## src/rtl/ps2_host_tx.sv

```systemverilog
// PS/2 host-to-device transmitter: request-to-send, 11-bit frame clocked by the device, ACK check.
// States: IDLE wait start | INHIBIT hold clock low | REQ start bit, release clock | SEND bits on device edges | ACK sample ack | WAITIDLE lines high | DONE completion pulse
module ps2_host_tx #(
  parameter int INHIBIT_CYCLES = 1000,
  parameter int TIMEOUT_CYCLES = 200000
) (
  input  logic       CLK,
  input  logic       RST,
  input  logic [7:0] tx_data,
  input  logic       tx_start,
  output logic       tx_busy,
  output logic       tx_done,
  output logic       tx_err,
  output logic       rx_inhibit,
  input  logic       KB_CLK_IN,
  input  logic       KB_DATA_IN,
  output logic       KB_CLK_OE,
  output logic       KB_DATA_OE
);

  localparam int CNT_MAX = (INHIBIT_CYCLES > TIMEOUT_CYCLES) ? INHIBIT_CYCLES : TIMEOUT_CYCLES;
  localparam int CW = $clog2(CNT_MAX + 1);
  localparam logic [CW-1:0] INH_TC = CW'(INHIBIT_CYCLES - 1);
  localparam logic [CW-1:0] TO_TC  = CW'(TIMEOUT_CYCLES - 1);

  typedef enum logic [2:0] {
    S_IDLE, S_INHIBIT, S_REQ, S_SEND, S_ACK, S_WAITIDLE, S_DONE
  } state_t;

  state_t          state_q, state_d;
  logic [7:0]      shreg_q, shreg_d;
  logic            par_q, par_d;
  logic [3:0]      bitcnt_q, bitcnt_d;
  logic [CW-1:0]   cnt_q, cnt_d;
  logic            clk_oe_q, clk_oe_d;
  logic            data_oe_q, data_oe_d;
  logic            nack_q, nack_d;
  logic            err_q, err_d;
  logic            clk_meta_q, clk_sync_q, clk_prev_q;
  logic            data_meta_q, data_sync_q;
  logic            fe;
  logic            tc_hit;

  // Synchronisers reset high so the idle bus never looks like a falling edge
  always_ff @(posedge CLK or negedge RST) begin
    if (!RST) begin
      clk_meta_q  <= 1'b1;
      clk_sync_q  <= 1'b1;
      clk_prev_q  <= 1'b1;
      data_meta_q <= 1'b1;
      data_sync_q <= 1'b1;
    end else begin
      clk_meta_q  <= KB_CLK_IN;
      clk_sync_q  <= clk_meta_q;
      clk_prev_q  <= clk_sync_q;
      data_meta_q <= KB_DATA_IN;
      data_sync_q <= data_meta_q;
    end
  end

  always_ff @(posedge CLK or negedge RST) begin
    if (!RST) begin
      state_q   <= S_IDLE;
      shreg_q   <= '0;
      par_q     <= 1'b0;
      bitcnt_q  <= '0;
      cnt_q     <= '0;
      clk_oe_q  <= 1'b0;
      data_oe_q <= 1'b0;
      nack_q    <= 1'b0;
      err_q     <= 1'b0;
    end else begin
      state_q   <= state_d;
      shreg_q   <= shreg_d;
      par_q     <= par_d;
      bitcnt_q  <= bitcnt_d;
      cnt_q     <= cnt_d;
      clk_oe_q  <= clk_oe_d;
      data_oe_q <= data_oe_d;
      nack_q    <= nack_d;
      err_q     <= err_d;
    end
  end

  assign fe     = clk_prev_q & ~clk_sync_q;
  assign tc_hit = (cnt_q == TO_TC);

  always_comb begin
    state_d   = state_q;
    shreg_d   = shreg_q;
    par_d     = par_q;
    bitcnt_d  = bitcnt_q;
    cnt_d     = cnt_q;
    clk_oe_d  = clk_oe_q;
    data_oe_d = data_oe_q;
    nack_d    = nack_q;
    err_d     = err_q;

    case (state_q)
      S_IDLE: begin
        clk_oe_d  = 1'b0;
        data_oe_d = 1'b0;
        if (tx_start) begin
          shreg_d  = tx_data;
          par_d    = ~^tx_data;
          clk_oe_d = 1'b1;
          cnt_d    = '0;
          err_d    = 1'b0;
          nack_d   = 1'b0;
          state_d  = S_INHIBIT;
        end
      end
      S_INHIBIT: begin
        cnt_d = cnt_q + 1'b1;
        if (cnt_q == INH_TC) begin
          data_oe_d = 1'b1;
          state_d   = S_REQ;
        end
      end
      S_REQ: begin
        clk_oe_d = 1'b0;
        bitcnt_d = '0;
        cnt_d    = '0;
        state_d  = S_SEND;
      end
      S_SEND, S_ACK, S_WAITIDLE: begin
        // An edge always beats the timeout terminal count
        if (state_q == S_WAITIDLE && clk_sync_q && data_sync_q) begin
          err_d   = nack_q;
          state_d = S_DONE;
        end else if (fe) begin
          cnt_d    = '0;
          bitcnt_d = bitcnt_q + 1'b1;
          if (state_q == S_SEND) begin
            if (bitcnt_q < 4'd8) begin
              data_oe_d = ~shreg_q[bitcnt_q[2:0]];
            end else if (bitcnt_q == 4'd8) begin
              data_oe_d = ~par_q;
            end else begin
              data_oe_d = 1'b0;
              state_d   = S_ACK;
            end
          end else if (state_q == S_ACK) begin
            nack_d  = data_sync_q;
            state_d = S_WAITIDLE;
          end
        end else if (tc_hit) begin
          clk_oe_d  = 1'b0;
          data_oe_d = 1'b0;
          err_d     = 1'b1;
          state_d   = S_DONE;
        end else begin
          cnt_d = cnt_q + 1'b1;
        end
      end
      S_DONE: begin
        state_d = S_IDLE;
      end
      default: begin
        clk_oe_d  = 1'b0;
        data_oe_d = 1'b0;
        state_d   = S_IDLE;
      end
    endcase
  end

  assign tx_busy    = (state_q != S_IDLE);
  assign rx_inhibit = tx_busy;
  assign tx_done    = (state_q == S_DONE);
  assign tx_err     = err_q;
  assign KB_CLK_OE  = clk_oe_q;
  assign KB_DATA_OE = data_oe_q;

endmodule

```

## config.mk

```make
export PLATFORM = ihp-sg13g2
export DESIGN_NAME = ps2_host_tx
export DESIGN_NICKNAME = d
export VERILOG_FILES = /design/src/rtl/ps2_host_tx.sv
export SDC_FILE = /design/constraint.sdc
export NUM_CORES = 1
export LEC_CHECK = 0
export BUFFER_PORTS_ARGS = -buffer_cell sg13g2_buf_2
export CAP_MARGIN = 20
export CORE_MARGIN = 20
export CORE_UTILIZATION = 30
export CTS_CLUSTER_DIAMETER = 40
export DETAILED_ROUTE_END_ITERATION = 12
export HOLD_SLACK_MARGIN = 0.02
export PLACE_DENSITY_LB_ADDON = 0.15
export SETUP_SLACK_MARGIN = 0.2
export SLEW_MARGIN = 20
export SYNTH_ARGS = -nofsm -noshare
export SYNTH_HDL_FRONTEND = slang
export SYNTH_SLANG_ARGS = --single-unit
```

## constraint.sdc

```tcl
create_clock -name CLK -period 1.5 [get_ports CLK]
set_input_delay 0.15 -clock CLK [delete_from_list [all_inputs] [get_ports CLK]]
set_output_delay 0.15 -clock CLK [all_outputs]
set_load 0.03 [all_outputs]
```

==> flow_metrics.env, run 1 <==
export IMPL_grt_antenna_before_repair=0
export IMPL_ys_seq_area_share_pct=43.4
export IMPL_end_kind="flop"
export IMPL_crit_start="cnt_q[15]"
export IMPL_crit_type="reg -> reg"
export IMPL_num_tap_cells=0
export IMPL_synth_area_leaders="dfrbpq_1 (43%), mux2_1 (7.8%), o21ai_1 (4.5%), a21oi_1 (4.3%), nand3_1 (2.6%)"
export IMPL_metal2_length_mm=4.70
export IMPL_dp_hpwl_mm=6.74
export IMPL_power_mw=4.02
export IMPL_synth_warnings=1
export IMPL_dr_wl_metal3_mm=4.34
export IMPL_p_sw_share_pct=29.7
export IMPL_clk_path_buf_depth=2
export IMPL_start_util_pct=31.7
export IMPL_fp_dieW_um=167
export IMPL_grt_pass1_vias=2381
export IMPL_num_rows=32
export IMPL_worstSkewPairLatency_ns=0.23
export IMPL_drv_cap=0
export IMPL_dieArea_mm2=0.0280
export IMPL_fmax_ghz=0.802
export IMPL_period_share_pct=83.1
export IMPL_p_int_mw=2.83
export IMPL_rr_startpoint="cnt_q[15]"
export IMPL_final_cell_mix="buf_1 (45), dfrbpq_1 (35), buf_2 (26), inv_1 (25), o21ai_1 (24)"
export IMPL_hp_start="tx_data[1]"
export IMPL_whs_ns=0.122
export IMPL_syn_to_final_growth_pct=12.8
export IMPL_place_area_mm2=0.00502
export IMPL_synth_top_cell_by_area="dfrbpq_1"
export IMPL_gp_congestion=0.481
export IMPL_rsz0062_at_grt="true"
export IMPL_combPwrFrac_pct=37.0
export IMPL_final_layout_size_suffix_gt1_share_pct=17.3
export IMPL_worst_pin_slew_ns=0.242
export IMPL_power_density_mw_per_mm2=734
export IMPL_finalNonFillerCells=365
export IMPL_cp_cell_sequence="nor4_2 -> and4_1 -> nand3_1 -> buf_2 -> nand4_1 -> mux2_1"
export IMPL_numCtsBuffers=9
export IMPL_pwr_share_clk_pct=12.6
export IMPL_required_ns=1.62
export IMPL_design_area_mm2=0.00548
export IMPL_drv_fanout=0
export IMPL_fin_skew_ns=0.00912
export IMPL_final_util_pct=35.7
export IMPL_ir_drop_mv=10.8
export IMPL_syn_nets=305
export IMPL_cp_slowest_cell="and4_1"
export IMPL_fin_tns_setup_ns=0
export IMPL_final_common_cell="buf_1"
export IMPL_ios=19
export IMPL_cts_tree="built"
export IMPL_fin_crit_ns=1.25
export IMPL_pre_cts_slack_ns=0.127
export IMPL_clock_sinks=43
export IMPL_wirelength_mm=9.16
export IMPL_fp_dieH_um=167
export IMPL_metal4_length_um=123
export IMPL_ys_ff_latch=43
export IMPL_status="completed"
export IMPL_setup_violations=0
export IMPL_critPathMaxStageDelay_ns=0.21
export IMPL_grt_overflow_total=0
export IMPL_firstDrtPassIters=4
export IMPL_drc_errors=0
export IMPL_ant_nets=0
export IMPL_cp_start_kind="flop"
export IMPL_drv_slew=0
export IMPL_diodes=0
export IMPL_htreeDepth=3
export IMPL_p_leak_nw=634
export IMPL_critPathTopFamily="simple AND/OR/NAND/NOR gates"
export IMPL_grt_max_degree=9
export IMPL_net_switching_power_mw=1.19
export IMPL_netlist_area_leader_share_pct=43.4
export IMPL_fillCellCount=1024
export IMPL_grt_first_pass_wirelength_mm=14.7
export IMPL_drt_iter0_drc=108
export IMPL_grt_use_total_pct=4.50
export IMPL_hold_viol_final=0
export IMPL_layout_setup_ws_ns=0.254
export IMPL_pwr_share_seq_pct=50.4
export IMPL_vias=2311
export IMPL_portBuffers=18
export IMPL_ys_types=37
export IMPL_cts_root_buf="buf_4"
export IMPL_worstPathMaxFanout=8
export IMPL_synth_area_mm2=0.00486
export IMPL_wl_per_cell_um=25.1
export IMPL_dp_cells=326
export IMPL_path_buf_inv=1
export IMPL_hold_path_class="in -> reg"
export IMPL_core_area_mm2=0.0153
export IMPL_cts_clk_slew_worst_paths_ns=0.05
export IMPL_syn_area_per_cell_um2=16.6
export IMPL_relSlewSlack_pct=90.3
export IMPL_netlist_instances=292
export IMPL_avgViaCountPerCell=6.33
export IMPL_nets=375
export IMPL_critPathArrivalTime_ns=1.36
metal layers:
layer   up-vias  global-route usage (%)  part of all wire (%)
Metal2     1065                    10.6                    51
Metal5        -                       0                     0
Metal1     1216                       -                     -
Metal4        0                  0.0479                   1.3
Metal3       30                    7.69                    47
synth_stat cells (all sizes together):
master and count:
or3 1, a21o 9, and2 12, nand3b 7, inv 21, nand3 14, buf 19, xnor2 7
nand4 10, a22oi 3, nand2 13, mux2 21, nor3 3, nand2b 9, nor4 5, nor2b 5
or2 6, and4 8, nor2 10, a221oi 4, dfrbpq 43, a21oi 25, o21ai 24, mux4 1
xor2 1, or4 2, and3 9
path summary, 6_finish.rpt:
| check | endpoint | slack, ns | cells after the start |
|---|---|---|---|
| setup / recovery | cnt_q[2] | 0.25 | 6 |
| hold / removal | shreg_q[1] | 0.12 | 2 |
| setup reg to reg | cnt_q[2] | 0.25 | 6 |
| hold reg to reg | clk_sync_q | 0.19 | 0 |
| max in group asynchronous | data_meta_q | 0.91 | 3 |
| min in group asynchronous | cnt_q[4] | 0.13 | 1 |
sequential cells by signal, indices dropped and copies added (netlist names):
name,cells
cnt_q,18
shreg_q,8
bitcnt_q,4
state_q,3
KB_CLK_OE,1
KB_DATA_OE,1
clk_meta_q,1
clk_prev_q,1
clk_sync_q,1
data_meta_q,1
data_sync_q,1
nack_q,1
par_q,1
tx_err,1
cell families (layout without fill, tap and decap cells):
logic type,count (synthesis),after routing,share of synthesized area (%)
simple gates,114,114,24.1
compound gates,65,65,13.6
flops,43,43,43.4
buf+inv,40,113,7.92
mux,22,22,8.63
xor+xnor,8,8,2.39
final cells by class:
cell class	count	area, µm²	share of cell area (%)
Clock buffer	9	131	2.39
Clock inverter	5	27.2	0.497
Inverter	21	116	2.12
Multi-Input combinational cell	209	2400	43.7
Sequential cell	43	2120	38.7
Timing Repair Buffer	78	686	12.5
power groups by stage:
stage / clock network [mW] / logic, mW / registers [mW]
finish: 0.506 / 1.49 / 2.02
global route: 0.571 / 1.66 / 2.05
CTS: 0.525 / 1.40 / 2.02
detailed placement: 0 / 1.35 / 2.04
global placement: 0 / 1.35 / 2.04
floorplan: 0 / 1.10 / 1.99
timing repair:
item                       in CTS  in global routing
setup endpoints to repair      27                 28
gates resized for setup         8                 19
hold buffers                    2                  0
hold endpoints to repair        2                  0
pin swaps                       3                 15
setup buffers                   8                 15
worst register-to-register path: stages, from the launching register on:
cell	delay (ns)
dfrbpq_2	0.20
nor4_2	0.18
and4_1	0.21
nand3_1	0.17
buf_2	0.16
nand4_1	0.06
mux2_1	0.16
Note: power is estimated with default switching activity, not from simulation.
==> run 2: changes to the inputs <==
--- a/config.mk
+++ b/config.mk
@@ -5,6 +5,7 @@
 export SDC_FILE = /design/constraint.sdc
 export NUM_CORES = 1
 export LEC_CHECK = 0
+export ABC_AREA = 1
 export BUFFER_PORTS_ARGS = -buffer_cell sg13g2_buf_2
 export CAP_MARGIN = 20
 export CORE_MARGIN = 20
==> constraint.sdc (replaced) <==
create_clock -name CLK -period 1 [get_ports CLK]
set_input_delay 0.1 -clock CLK [delete_from_list [all_inputs] [get_ports CLK]]
set_output_delay 0.1 -clock CLK [all_outputs]
set_load 0.03 [all_outputs]
==> run 2 against run 1 <==
The run now ends with negative setup slack unresolved. First-iteration DRC count shrank 0.93%. Wire length down 6.5%. Final area grew 6.6%. Register-to-register slack got worse by 0.53 ns. Core utilization increased by 8.4 points. Die area is 12% lower. Clock power grew 55%. Global-route usage is 0.46 points higher.
==> flow_metrics.env, run 2 <==
export IMPL_status="complete, but fails checks"
export IMPL_violations="negative setup slack"
export IMPL_firstDrtPassIters=4
export IMPL_synth_warnings=1
export IMPL_grt_first_pass_wirelength_mm=13.7
export IMPL_metal2_length_mm=4.90
export IMPL_portBuffers=18
export IMPL_rr_startpoint="cnt_q[13]"
export IMPL_synth_mux_area_fraction_pct=1.77
export IMPL_r2r_cells=10
export IMPL_rsz0062_at_grt="true"
export IMPL_regMostFlops="cnt_q"
export IMPL_ir_drop_mv=14.5
export IMPL_end_kind="flop"
export IMPL_netlist_area_leader_share_pct=51.3
export IMPL_num_tap_cells=0
export IMPL_final_common_cell="buf_1"
export IMPL_fillCellCount=832
export IMPL_netlist_instances=284
export IMPL_core_area_mm2=0.0132
export IMPL_diodes=0
export IMPL_drt_iter0_drc=107
export IMPL_place_area_mm2=0.00499
export IMPL_hold_path_class="in -> reg"
export IMPL_finalNonFillerCells=435
export IMPL_htreeDepth=3
export IMPL_clk_path_buf_depth=2
export IMPL_final_cell_mix="buf_1 (95), inv_1 (46), dfrbpq_1 (35), buf_2 (33), nand2_1 (29)"
export IMPL_dieArea_mm2=0.0247
export IMPL_p_leak_nw=492
export IMPL_syn_nets=297
export IMPL_cp_start_kind="flop"
export IMPL_num_rows=30
export IMPL_ys_ff_latch=43
export IMPL_dp_cells=385
export IMPL_period_share_pct=128
export IMPL_fp_dieW_um=157
export IMPL_start_util_pct=31.1
export IMPL_synth_simple_area_share_pct=24.9
export IMPL_relSlewSlack_pct=91.2
export IMPL_drv_fanout=0
export IMPL_syn_to_final_growth_pct=42.1
export IMPL_dp_hpwl_mm=6.38
export IMPL_ant_nets=0
export IMPL_setup_violations=29
export IMPL_clock_sinks=43
export IMPL_synth_top_cell_by_area="dfrbpq_1"
export IMPL_worstSkewPairLatency_ns=0.23
export IMPL_drc_errors=0
export IMPL_fin_tns_setup_ns=-6.36
export IMPL_avgViaCountPerCell=5.24
export IMPL_critPathMaxStageDelay_ns=0.20
export IMPL_largest_register_ffs=18
export IMPL_critPathCapture="state_q[0]"
export IMPL_synthXorXnorAreaFrac_pct=2.47
export IMPL_fin_crit_ns=1.28
export IMPL_worst_pin_slew_ns=0.221
export IMPL_power_mw=7.00
export IMPL_synth_comb_area_leader="simple AND/OR/NAND/NOR gates"
export IMPL_gp_congestion=0.462
export IMPL_critPathArrivalTime_ns=1.38
export IMPL_crit_type="reg -> reg"
export IMPL_crit_start="cnt_q[13]"
export IMPL_layout_setup_ws_ns=-0.281
export IMPL_wirelength_mm=8.57
export IMPL_synth_area_mm2=0.00411
export IMPL_dr_wl_metal3_mm=3.40
export IMPL_vias=2280
export IMPL_synth_area_leaders="dfrbpq_1 (51%), nand2_1 (7.2%), inv_1 (6.5%), nor2_1 (6.0%), a21oi_1 (5.7%)"
export IMPL_whs_ns=0.0518
export IMPL_cts_tree="built"
export IMPL_power_density_mw_per_mm2=1200
export IMPL_synth_ff_type="dfrbpq_1"
export IMPL_design_area_mm2=0.00584
export IMPL_syn_area_per_cell_um2=14.5
export IMPL_hold_viol_final=0
export IMPL_wl_per_cell_um=19.7
export IMPL_ys_types=26
export IMPL_largest_registers="cnt_q: 18 flops, shreg_q: 8 flops, bitcnt_q: 4 flops"
export IMPL_synthTopCellsByCount="inv_1 (49), dfrbpq_1 (43), nand2_1 (41)"
export IMPL_metal4_length_um=258
export IMPL_numCtsBuffers=9
export IMPL_grt_pass1_vias=2276
export IMPL_cts_root_buf="buf_4"
export IMPL_synth_most_common_cell="inv_1"
export IMPL_fmax_ghz=0.781
export IMPL_nets=443
export IMPL_drv_slew=0
export IMPL_grt_max_degree=9
export IMPL_r2r_end="state_q[0]"
export IMPL_grt_use_total_pct=4.95
export IMPL_cp_cell_sequence="inv_4 -> nand2_2 -> nor3_2 -> nand3_1 -> buf_2 -> o21ai_1 -> nor2_2 -> nand2_1 -> nand2_2 -> o21ai_1"
export IMPL_cp_slowest_cell="dfrbpq_2"
export IMPL_ios=19
export IMPL_worstPathMaxFanout=6
export IMPL_drv_cap=0
export IMPL_grt_overflow_total=0
export IMPL_required_ns=1.10
export IMPL_synth_compound_area_share_pct=11.8
export IMPL_fp_dieH_um=157
export IMPL_fin_skew_ns=0.0115
export IMPL_r2r_slack_ns=-0.28
export IMPL_cts_clk_slew_worst_paths_ns=0.05
export IMPL_grt_antenna_before_repair=0
export IMPL_ys_seq_area_share_pct=51.3
export IMPL_final_layout_size_suffix_gt1_share_pct=28.3
run 2: kinds of logic (layout without fill, tap and decap cells):
kind of cell / after synthesis / in the layout
flip-flops: 43 / 43
AND/OR/NAND/NOR: 123 / 123
buffers and inverters: 55 / 206
multiplexers: 4 / 4
AO/OA/AOI/OAI: 52 / 52
XOR/XNOR: 7 / 7
run 2: worst max-delay path: cells and delay by family, from the launching register on:
kind,cells,cell delay (ns)
AND/OR/NAND/NOR,6,0.56
AO/OA/AOI/OAI,2,0.28
buffers and inverters,2,0.13
flip-flops,1,0.20
run 2: repair_timing:
item                       4_1_cts  5_1_grt
setup endpoints to repair       41       41
cloned                           0        0
gates resized for setup         54       17
hold buffers                     2        0
pin swaps                       16       13
hold endpoints to repair         2        0
setup buffers                   29        3
run 2: cell type report:
cell class / instances / area [µm²] / area share, %
Sequential cell: 43 / 2120 / 36.3
Multi-Input combinational cell: 186 / 1890 / 32.4
Timing Repair Buffer: 140 / 1350 / 23.1
Inverter: 50 / 307 / 5.25
Clock buffer: 11 / 145 / 2.49
Clock inverter: 5 / 27.2 / 0.466
run 2: worst min path at each step:
stage	start	endpoint	slack (ns)	cells after the start
final	tx_data[4]	shreg_q[4]	0.05	3
after global placement	clk_meta_q	clk_sync_q	0.19	0
after global routing	tx_data[4]	shreg_q[4]	0.03	3
after floorplan	KB_CLK_IN	clk_meta_q	0.15	1
after CTS	tx_data[4]	shreg_q[4]	0.04	3
after detailed placement	data_meta_q	data_sync_q	0.19	0
run 2: metrics by stage:
step / utilization (%) / setup WS, ns
6_report: 44.1 / -0.281
3_5_place_dp: 37.8 / -0.322
2_1_floorplan: - / -0.218
5_1_grt: 44.1 / -0.400
4_1_cts: 43.2 / -0.223
3_3_place_gp: 37.8 / -0.354
run 2: routing by layer:
layer / track usage [%] / share of wire [%] / vias to the layer above
Metal2: 13.2 / 57 / 963
Metal4: 0 / 3.0 / 2
Metal1: - / - / 1257
Metal3: 7.31 / 40 / 58
Metal5: 0 / 0.035 / -
run 2: power breakdown:
group | switching, mW | internal [mW] | total, mW
combinational | 1.65 | 1.51 | 3.16
sequential | 0.151 | 2.91 | 3.06
clock | 0.415 | 0.369 | 0.784
==> run 3: changes to the inputs <==
==> constraint.sdc (replaced) <==
create_clock -name CLK -period 1 [get_ports CLK]
set_input_delay 0.15 -clock CLK [delete_from_list [all_inputs] [get_ports CLK]]
set_output_delay 0.15 -clock CLK [all_outputs]
set_load 0.03 [all_outputs]
==> run 3 against run 2 <==
Power is 5.4% higher. First-iteration DRC count is 18% lower. Critical path depth rose by 2. The run still ends with negative setup slack unresolved. Largest power group unchanged. Die area is the same. Largest cell class unchanged. Clock power decreased by 3.2%. Count of clock-buffer cells in the layout is 2 lower.
==> flow_metrics.env, run 3 (same netlist as run 2, synthesis figures left out) <==
export IMPL_dp_hpwl_mm=6.36
export IMPL_multi_input_area_mm2=0.00195
export IMPL_numCtsBuffers=9
export IMPL_violations="negative setup slack"
export IMPL_drc_errors=0
export IMPL_drt_iter0_drc=88
export IMPL_fmax_ghz=0.784
export IMPL_ios=19
export IMPL_cp_start_kind="flop"
export IMPL_ir_drop_mv=15.7
export IMPL_period_share_pct=128
export IMPL_final_util_pct=45.4
export IMPL_cts_root_buf="buf_4"
export IMPL_relSlewSlack_pct=91.8
export IMPL_worstSkewPairLatency_ns=0.23
export IMPL_final_layout_size_suffix_gt1_share_pct=32.2
export IMPL_power_density_mw_per_mm2=1230
export IMPL_core_area_mm2=0.0132
export IMPL_drv_cap=0
export IMPL_diodes=0
export IMPL_grt_use_total_pct=5.03
export IMPL_grt_overflow_total=0
export IMPL_worst_pin_slew_ns=0.205
export IMPL_cts_tree="built"
export IMPL_clock_sinks=43
export IMPL_num_tap_cells=0
export IMPL_grt_antenna_before_repair=0
export IMPL_fin_skew_ns=0.00664
export IMPL_largest_register_ffs=18
export IMPL_portBuffers=18
export IMPL_clk_path_buf_depth=2
export IMPL_vias=2303
export IMPL_pre_cts_slack_ns=-0.336
export IMPL_largest_registers="cnt_q: 18 flops, shreg_q: 8 flops, bitcnt_q: 4 flops"
export IMPL_wirelength_mm=8.75
export IMPL_hold_viol_final=0
export IMPL_num_rows=30
export IMPL_layout_setup_ws_ns=-0.276
export IMPL_fp_dieH_um=157
export IMPL_drv_slew=0
export IMPL_fin_crit_ns=1.28
export IMPL_htreeDepth=3
export IMPL_grt_max_degree=9
export IMPL_p_leak_nw=485
export IMPL_critPathArrivalTime_ns=1.39
export IMPL_syn_to_final_growth_pct=46.3
export IMPL_design_area_mm2=0.00601
export IMPL_worstPathMaxFanout=3
export IMPL_fillCellCount=809
export IMPL_status="complete, but fails checks"
export IMPL_fp_dieW_um=157
export IMPL_ant_nets=0
export IMPL_nets=451
export IMPL_required_ns=1.12
export IMPL_dieArea_mm2=0.0247
export IMPL_start_util_pct=31.1
export IMPL_crit_type="reg -> reg"
export IMPL_grt_pass1_vias=2405
export IMPL_rsz0062_at_grt="true"
export IMPL_power_mw=7.38
export IMPL_drv_fanout=0
export IMPL_end_kind="flop"
export IMPL_gp_congestion=0.459
export IMPL_place_area_mm2=0.00504
export IMPL_firstDrtPassIters=4
export IMPL_avgViaCountPerCell=5.22
export IMPL_seq_area_mm2=0.00212
export IMPL_final_cell_mix="buf_1 (99), inv_1 (45), dfrbpq_1 (34), nand2_1 (28)"
export IMPL_wl_per_cell_um=19.8
export IMPL_hold_path_class="in -> reg"
export IMPL_cts_clk_slew_worst_paths_ns=0.05
export IMPL_regMostFlops="cnt_q"
export IMPL_final_common_cell="buf_1"
export IMPL_grt_first_pass_wirelength_mm=13.9
export IMPL_setup_violations=29
-- run 3: cell types whose count changed in the layout (fill, tap and decap cells not counted), moves of 5 or more --
cell and delta:
buf_2 -6, a21oi_1 -5, nor2_1 -8, a21oi_2 +5
buf_8 +8, nor2_2 +8
-- run 3: stage by stage --
stage / cells / TNS (ns) / hold WS (ns)
detailed placement: 389 / -6.94 / 0.186
finish: 441 / -6.65 / 0.101
global placement: 389 / -6.46 / 0.187
CTS: 432 / -5.74 / 0.0785
global route: 441 / -9.37 / 0.0698
floorplan: 284 / -2.07 / 0.184
-- run 3: what timing repair did --
item | CTS | global route
setup endpoints to repair | 41 | 41
hold buffers | 2 | 0
hold endpoints to repair | 2 | 0
gates resized for setup | 63 | 32
setup buffers | 27 | 9
pin swaps | 27 | 27
-- run 3: routing by layer --
layer	wire, µm	GRT usage (%)
Metal4	219	0.208
Metal2	4840	12.2
Metal3	3690	8.19
Metal5	0	0
-- run 3: final cells by class --
type | instances | share of cell area [%]
Clock inverter | 5 | 0.453
Multi-Input combinational cell | 186 | 32.5
Inverter | 50 | 5.19
Sequential cell | 43 | 35.3
Timing Repair Buffer | 148 | 24.3
Clock buffer | 9 | 2.17
-- run 3: final timing paths --
| check | end | slack, ns | from | depth (start not counted) |
|---|---|---|---|---|
| hold / removal | shreg_q[4] | 0.10 | tx_data[4] | 3 |
| max in group asynchronous | shreg_q[7] | 0.56 | RST | 2 |
| hold reg to reg | clk_sync_q | 0.20 | clk_meta_q | 0 |
| min in group asynchronous | data_meta_q | 0.17 | RST | 1 |
| setup / recovery | KB_DATA_OE | -0.28 | cnt_q[12] | 12 |
| setup reg to reg | KB_DATA_OE | -0.28 | cnt_q[12] | 12 |
-- run 3: worst max-delay path: stages (launching register included) --
cell	delay [ns]
dfrbpq_2	0.19
inv_2	0.04
nand2_2	0.06
nor3_2	0.14
nand3_1	0.17
o21ai_1	0.13
buf_2	0.11
buf_1	0.07
buf_1	0.07
nor2_2	0.03
nor2_2	0.05
nor2_1	0.04
a21oi_1	0.05
-- run 3: where the power goes --
part / total (mW) / internal, mW / switching, mW
clock network: 0.759 / 0.346 / 0.412
registers: 3.07 / 2.91 / 0.160
logic: 3.54 / 1.78 / 1.77
